==> config.mk <==
export PLATFORM = ihp-sg13g2
export DESIGN_NAME = dcache_coherence_agent
export DESIGN_NICKNAME = d
export VERILOG_FILES = /design/src/rtl/cpu_types_pkg.sv /design/src/rtl/cc_word_seq.sv /design/src/rtl/dcache_coherence_agent.sv
export SDC_FILE = /design/constraint.sdc
export NUM_CORES = 1
export LEC_CHECK = 0
export BUFFER_PORTS_ARGS = -buffer_cell sg13g2_buf_4
export CAP_MARGIN = 20
export CORE_MARGIN = 35
export CORE_UTILIZATION = 32
export CTS_CLUSTER_SIZE = 8
export DETAILED_ROUTE_END_ITERATION = 8
export SKIP_CTS_REPAIR_TIMING = 1
export SLEW_MARGIN = 20
export SYNTH_ARGS = -nofsm -noshare
export SYNTH_HDL_FRONTEND = slang
export SYNTH_SLANG_ARGS = --single-unit
export TNS_END_PERCENT = 5
==> constraint.sdc <==
create_clock -name CLK -period 2.18 [get_ports CLK]
set_clock_uncertainty 0.2 [all_clocks]
set_input_delay 0.436 -clock CLK [delete_from_list [all_inputs] [get_ports CLK]]
set_output_delay 0.436 -clock CLK [all_outputs]
set_load 0.02 [all_outputs]
==> src/rtl/cpu_types_pkg.sv <==
// ----------------------------------------------------------------------------
// cpu_types_pkg
// Shared types for the dcache coherence agent.
//   cc_req_t       : request kinds the cache core hands to the agent
//   agent_state_t  : agent FSM states
//   BLK_OFF        : first block-address bit (2-word, 8-byte blocks)
//   WORD_SEL       : address bit that selects the word inside a block
//   blk_word_addr  : builds a bus word address from a block address and word index
// ----------------------------------------------------------------------------
package cpu_types_pkg;

    typedef enum logic [1:0] {
        CC_FILL  = 2'd0,
        CC_FILLX = 2'd1,
        CC_WB    = 2'd2,
        CC_UPG   = 2'd3
    } cc_req_t;

    typedef enum logic [3:0] {
        IDLE     = 4'd0,
        SNP_CHK  = 4'd1,
        SNP_SUP0 = 4'd2,
        SNP_SUP1 = 4'd3,
        SNP_END  = 4'd4,
        FILL0    = 4'd5,
        FILL1    = 4'd6,
        WB0      = 4'd7,
        WB1      = 4'd8,
        UPG      = 4'd9,
        DONE     = 4'd10
    } agent_state_t;

    localparam int BLK_OFF  = 3;
    localparam int WORD_SEL = 2;

    function automatic logic [31:0] blk_word_addr(input logic [31:BLK_OFF] blk,
                                                  input logic             w);
        logic [31:0] a;
        a                = '0;
        a[31:BLK_OFF]    = blk;
        a[WORD_SEL]      = w;
        return a;
    endfunction

endpackage

==> src/rtl/cc_word_seq.sv <==
// ----------------------------------------------------------------------------
// cc_word_seq
// Two-word beat sequencer shared by the fill, writeback and snoop-supply paths.
// Captures the block address on start_i, then toggles the word index on every
// accepted beat and presents the matching bus word address.
// Ports:
//   CLK, nRST   clock, asynchronous active-low reset
//   start_i     load base_i and restart at word 0
//   base_i      full request/snoop address (low bits ignored for daddr_o)
//   adv_i       current beat accepted on the bus
//   word_o      current word index (0/1)
//   base_o      captured address, unmodified
//   daddr_o     {base[31:3], word, 2'b00}
// ----------------------------------------------------------------------------
module cc_word_seq
    import cpu_types_pkg::*;
(
    input  logic        CLK,
    input  logic        nRST,
    input  logic        start_i,
    input  logic [31:0] base_i,
    input  logic        adv_i,
    output logic        word_o,
    output logic [31:0] base_o,
    output logic [31:0] daddr_o
);

    logic        word_q;
    logic [31:0] base_q;

    always_ff @(posedge CLK or negedge nRST) begin
        if (!nRST) begin
            word_q <= 1'b0;
            base_q <= '0;
        end else if (start_i) begin
            word_q <= 1'b0;
            base_q <= base_i;
        end else if (adv_i) begin
            // wraps back to 0 after the second beat
            word_q <= ~word_q;
        end
    end

    assign word_o  = word_q;
    assign base_o  = base_q;
    assign daddr_o = blk_word_addr(base_q[31:BLK_OFF], word_q);

endmodule

==> src/rtl/dcache_coherence_agent.sv <==
// ----------------------------------------------------------------------------
// dcache_coherence_agent
// Cache-side endpoint of the coherence bus. Issues 2-word fills (plain or
// exclusive), dirty writebacks and S->M upgrade broadcasts for the local
// dcache, and serves snoops from the memory controller: supplies dirty blocks,
// invalidates or downgrades local lines.
// Configuration macro: COH_AGENT_STATS_EN adds saturating snoop_cnt,
// supply_cnt and inv_cnt outputs; without it they do not exist.
// Ports:
//   CLK, nRST                         clock, async active-low reset
//   req_valid/req_type/req_addr       core request, held until req_done
//   wb_data0/1                        writeback words
//   req_done, fill_data0/1            completion pulse and filled words
//   dREN, dWEN, daddr, dstore         bus request, word address, write/supply data
//   ccwrite, cctrans                  exclusive/upgrade flag, snoop-supply reply
//   dwait, dload                      bus handshake and read data
//   ccwait, ccinv, ccsnoopaddr        snoop request from the controller
//   snp_addr, snp_hit, snp_dirty,
//   snp_data0/1                       tag lookup into the local array
//   snp_inv, snp_dgrade               line invalidate / M->S pulses
// ----------------------------------------------------------------------------
module dcache_coherence_agent
    import cpu_types_pkg::*;
#(
    parameter int UPG_CYCLES = 2
) (
    input  logic        CLK,
    input  logic        nRST,
    input  logic        req_valid,
    input  logic [1:0]  req_type,
    input  logic [31:0] req_addr,
    input  logic [31:0] wb_data0,
    input  logic [31:0] wb_data1,
    output logic        req_done,
    output logic [31:0] fill_data0,
    output logic [31:0] fill_data1,
    output logic        dREN,
    output logic        dWEN,
    output logic [31:0] daddr,
    output logic [31:0] dstore,
    output logic        ccwrite,
    output logic        cctrans,
    input  logic        dwait,
    input  logic [31:0] dload,
    input  logic        ccwait,
    input  logic        ccinv,
    input  logic [31:0] ccsnoopaddr,
    output logic [31:0] snp_addr,
    input  logic        snp_hit,
    input  logic        snp_dirty,
    input  logic [31:0] snp_data0,
    input  logic [31:0] snp_data1,
    output logic        snp_inv,
    output logic        snp_dgrade
`ifdef COH_AGENT_STATS_EN
    ,
    output logic [31:0] snoop_cnt,
    output logic [31:0] supply_cnt,
    output logic [31:0] inv_cnt
`endif
);

    localparam logic [2:0] UPG_LAST = 3'(UPG_CYCLES - 1);

    agent_state_t state_q;
    logic [2:0]   upg_cnt_q;
    logic         fillx_q;
    logic         snp_inv_q;
    logic         snp_dgrade_q;
    logic [31:0]  fill_data0_q;
    logic [31:0]  fill_data1_q;
    logic [31:0]  snp_addr_q;
    logic [31:0]  wb0_q, wb1_q;
    logic [31:0]  sup0_q, sup1_q;

    logic         req_accept;
    logic         snp_accept;
    logic         beat_state;
    logic         own_busy;
    logic         seq_start;
    logic [31:0]  seq_base_in;
    logic         seq_adv;
    logic         seq_word;
    logic [31:0]  seq_base;
    logic [31:0]  seq_daddr;

    // A pending snoop always wins over the core's own request.
    assign snp_accept = (state_q == IDLE) && ccwait;
    assign req_accept = (state_q == IDLE) && !ccwait && req_valid;

    assign beat_state = (state_q == FILL0) || (state_q == FILL1) ||
                        (state_q == WB0)   || (state_q == WB1)   ||
                        (state_q == SNP_SUP0) || (state_q == SNP_SUP1);
    assign own_busy   = (state_q == FILL0) || (state_q == FILL1) ||
                        (state_q == WB0)   || (state_q == WB1)   ||
                        (state_q == UPG);

    assign seq_start   = snp_accept || req_accept;
    assign seq_base_in = ccwait ? ccsnoopaddr : req_addr;
    assign seq_adv     = beat_state && !dwait;

    cc_word_seq u_seq (
        .CLK     (CLK),
        .nRST    (nRST),
        .start_i (seq_start),
        .base_i  (seq_base_in),
        .adv_i   (seq_adv),
        .word_o  (seq_word),
        .base_o  (seq_base),
        .daddr_o (seq_daddr)
    );

    always_ff @(posedge CLK or negedge nRST) begin
        if (!nRST) begin
            state_q      <= IDLE;
            upg_cnt_q    <= '0;
            fillx_q      <= 1'b0;
            snp_inv_q    <= 1'b0;
            snp_dgrade_q <= 1'b0;
            fill_data0_q <= '0;
            fill_data1_q <= '0;
            snp_addr_q   <= '0;
        end else begin
            snp_inv_q    <= 1'b0;
            snp_dgrade_q <= 1'b0;
            case (state_q)
                IDLE: begin
                    if (snp_accept) begin
                        snp_addr_q <= ccsnoopaddr;
                        state_q    <= SNP_CHK;
                    end else if (req_accept) begin
                        fillx_q   <= (cc_req_t'(req_type) == CC_FILLX);
                        upg_cnt_q <= '0;
                        case (cc_req_t'(req_type))
                            CC_FILL, CC_FILLX: state_q <= FILL0;
                            CC_WB:             state_q <= WB0;
                            default:           state_q <= UPG;
                        endcase
                    end
                end
                SNP_CHK: begin
                    if (snp_hit && snp_dirty) begin
                        state_q <= SNP_SUP0;
                    end else begin
                        snp_inv_q <= ccinv && snp_hit;
                        state_q   <= SNP_END;
                    end
                end
                SNP_SUP0: if (!dwait) state_q <= SNP_SUP1;
                SNP_SUP1: begin
                    if (!dwait) begin
                        snp_inv_q    <= ccinv;
                        snp_dgrade_q <= !ccinv;
                        state_q      <= SNP_END;
                    end
                end
                SNP_END: if (!ccwait) state_q <= IDLE;
                FILL0: begin
                    if (!dwait) begin
                        fill_data0_q <= dload;
                        state_q      <= FILL1;
                    end
                end
                FILL1: begin
                    if (!dwait) begin
                        fill_data1_q <= dload;
                        state_q      <= DONE;
                    end
                end
                WB0: if (!dwait) state_q <= WB1;
                WB1: if (!dwait) state_q <= DONE;
                UPG: begin
                    if (upg_cnt_q == UPG_LAST) begin
                        state_q <= DONE;
                    end else begin
                        upg_cnt_q <= upg_cnt_q + 3'd1;
                    end
                end
                DONE:    state_q <= IDLE;
                default: state_q <= IDLE;
            endcase
        end
    end

    // Word buffers: only ever read in states that loaded them first.
    always_ff @(posedge CLK) begin
        if (req_accept) begin
            wb0_q <= wb_data0;
            wb1_q <= wb_data1;
        end
        if (state_q == SNP_CHK) begin
            sup0_q <= snp_data0;
            sup1_q <= snp_data1;
        end
    end

    // Bus outputs decoded from registered state only.
    always_comb begin
        dREN    = 1'b0;
        dWEN    = 1'b0;
        ccwrite = 1'b0;
        cctrans = 1'b0;
        daddr   = '0;
        dstore  = '0;
        case (state_q)
            FILL0, FILL1: begin
                dREN    = 1'b1;
                ccwrite = fillx_q;
                daddr   = seq_daddr;
            end
            WB0, WB1: begin
                dWEN   = 1'b1;
                daddr  = seq_daddr;
                dstore = seq_word ? wb1_q : wb0_q;
            end
            SNP_SUP0, SNP_SUP1: begin
                cctrans = 1'b1;
                daddr   = seq_daddr;
                dstore  = seq_word ? sup1_q : sup0_q;
            end
            UPG: begin
                ccwrite = 1'b1;
                daddr   = seq_base;
            end
            default: ;
        endcase
    end

    assign req_done   = (state_q == DONE);
    assign fill_data0 = fill_data0_q;
    assign fill_data1 = fill_data1_q;
    assign snp_addr   = snp_addr_q;
    assign snp_inv    = snp_inv_q;
    assign snp_dgrade = snp_dgrade_q;

`ifdef COH_AGENT_STATS_EN
    logic [31:0] snoop_cnt_q, supply_cnt_q, inv_cnt_q;

    function automatic logic [31:0] sat_inc(input logic [31:0] v);
        return (v == '1) ? v : v + 32'd1;
    endfunction

    always_ff @(posedge CLK or negedge nRST) begin
        if (!nRST) begin
            snoop_cnt_q  <= '0;
            supply_cnt_q <= '0;
            inv_cnt_q    <= '0;
        end else begin
            if (snp_accept)                         snoop_cnt_q  <= sat_inc(snoop_cnt_q);
            if ((state_q == SNP_SUP1) && !dwait)    supply_cnt_q <= sat_inc(supply_cnt_q);
            if (snp_inv_q)                          inv_cnt_q    <= sat_inc(inv_cnt_q);
        end
    end

    assign snoop_cnt  = snoop_cnt_q;
    assign supply_cnt = supply_cnt_q;
    assign inv_cnt    = inv_cnt_q;
`endif

    // Controller must not start a snoop while this cache owns the bus.
    a_no_snoop_while_busy: assert property (@(posedge CLK) disable iff (!nRST)
        own_busy |-> !$rose(ccwait));

    // Core must hold its request until req_done.
    a_req_held: assert property (@(posedge CLK) disable iff (!nRST)
        own_busy |-> req_valid);

endmodule

==> run metrics <==
CTS Buf Count=43; R2R cell count=7; worst slew pin tran=0.3590 ns; placed cell area=28,900 µm²; Max-Slew Margin vs Limit=0.8568; class of the worst hold path=primary input to flop; setup TNS=0 ns; nets=1,852; initial core utilization=0.3269; Worst Setup Slack, final=0.09890 ns; DP Worst Slack=0.2348 ns; fin util=0.4625; pin count of the biggest net entering global routing=9; area share of the largest cell type after synthesis=0.5940; CP endpoint kind=primary output; max_cap viols=0; Synth Instances=975; ANT nets after route=0; Avg WL per Cell=38.27 µm; post-synthesis sequential area ratio=0.5940; Yosys cell types=32; vias in the first global route=9,872; CP max FO=8; Setup Viol. Count Final=0; synthesized area per cell=22.58 µm²; final worst-path cycle share=0.9546; area grow syn2layout=41.50%; startpoint types=flop; outcome=finished clean; pwr/cell area=716.5 nW/µm²; H-tree level count=3; Vias=9,199; max-fanout violation count=0; VDD IR max=0.008898 V; Worst path max stage delay=0.23 ns; n_taps=0; initial DRC count=379; Synth area leader=dfrbpq_1; Syn Std Cell Area=22,020 µm²; routed wire length=62.11 mm; first-pass GRT wire length=86.21 mm; Final Hold Viols=0; fmax=480.5 MHz; Pleak=2544 nW; initial antenna violation count=0; deepest clock path buffer count=3; Cells after DPL=1,564; overall power=22.33 mW; die width=332.3 µm; post-detail-place hpwl=52.49 mm; gr usage total=0.07121; later-pin clock latency in the skew report=0.32 ns; Clock Root Buffer=buf_8; GRT overflow=0; # clock sinks=267; Post-Layout Inst Area=31,160 µm²; hold_ws=0.06099 ns; worst hold stages=2; Core Area=67,370 µm²; CTS clk-pin slew, worst paths=0.03 ns; # port buffers=400; Vias/cell=5.668; Syn. warnings=1; die area=110,400 µm²; Cell Rows=68; CTS tree=done; FF+latch count, synth=267; io pins=401; Slowest cell on crit path=dfrbpq_2; Worst path most repeated cell=buf_4; fin cells=1,623; crit path kind=flop to primary output; Diodes inserted=0; CP required=1.54 ns; min Tclk post-route=2.081 ns; Detailed Routing Iterations Pass 1=4; CP Cell Sequence=inv_1 -> nor2_2 -> a22oi_1 -> buf_2 -> buf_4 -> buf_4 -> o21ai_1 -> buf_4; routability cong.=0.5793; final slew viol count=0; number of remaining DRC errors=0; top post-synthesis cells by area=dfrbpq_1 59%, mux2_1 21%, o21ai_1 3.0%; die height=332.3 µm; layout cell share with drive strength beyond 1=0.3062; Worst EP arrival=1.45 ns
[cells in the mapped netlist (all sizes together)]
cell and count:
dfrbpq 267, mux2 258, nand2 74, o21ai 72
buf 70, a21oi 69, nor2b 69, and2 35
inv 9, nor2 9, nand2b 6, a22oi 5
nand3 5, nor3 5, a21o 4, a221oi 3
nand4 3, and3 2, and4 2, or3 2
or4 2, nand3b 1, nor4 1, or2 1
tiehi 1
[where the power goes]
group          switching [mW]  internal (mW)
combinational            3.14           3.82
sequential              0.879           9.95
clock                    1.52           3.02
total                    5.53           16.8
[state kept, by name (all words and copies together) (netlist names)]
| name | flops |
|---|---|
| snp_inv | 1 |
| fill_data0 | 32 |
| fillx_q | 1 |
| sup0_q | 32 |
| snp_dgrade | 1 |
| u_seq.word_o | 1 |
| u_seq.base_o | 32 |
| sup1_q | 32 |
| state_q | 4 |
| upg_cnt_q | 3 |
| wb0_q | 32 |
| snp_addr | 32 |
| wb1_q | 32 |
| fill_data1 | 32 |
[placed cells by master (no fill, tap or decap), types with 8 or more instances in the layout]
cell      count
buf_2        20
mux2_1      258
inv_1         9
o21ai_1      72
buf_4       410
nor2_1        8
buf_1       107
nand2_1      72
buf_16       41
buf_8        13
dfrbpq_1    263
tiehi       128
a21oi_1      69
and2_1       34
nor2b_1      67
[logic make-up after synthesis]
family,count (synthesis),share of synthesized area
mux,258,0.2126
other cells,1,0.0003296
flops,267,0.5940
compound gates,153,0.06484
simple gates,217,0.08586
buf+inv,79,0.04235
[worst max-delay path: cells and delay by family, from the launching register on]
family / cells / cell delay (ns)
buffers and inverters: 5 / 0.54
flip-flops: 1 / 0.23
AO/OA/AOI/OAI: 2 / 0.23
AND/OR/NAND/NOR: 1 / 0.11
[path summary, 6_finish.rpt]
kind / startpoint / end / slack, ns
max: state_q[1] / dstore[28] / 0.1
min reg2reg: u_seq.base_o[25] / u_seq.base_o[25] / 0.08
min in group asynchronous: nRST / u_seq.base_o[27] / 0.34
max in group asynchronous: nRST / fill_data1[26] / 1.10
min: ccinv / snp_dgrade / 0.06
max reg2reg: state_q[3] / wb1_q[8] / 0.43
[layer usage]
metal / up-vias / wire length (µm) / global-route usage
Metal1: 4788 / - / -
Metal2: 4257 / 34800 / 0.1828
Metal3: 154 / 26000 / 0.1085
Metal4: 0 / 1316 / 0.0009028
Metal5: - / 0 / 0
[final cells by class]
class / count / area [µm²]
fill: 3796 / 36210
sequential: 267 / 13090
multi-input combinational: 628 / 8018
timing repair buffer: 541 / 7004
clock buffer: 50 / 2072
tie: 128 / 929.0
inverter: 9 / 48.99
Note: power is estimated with default switching activity, not from simulation.
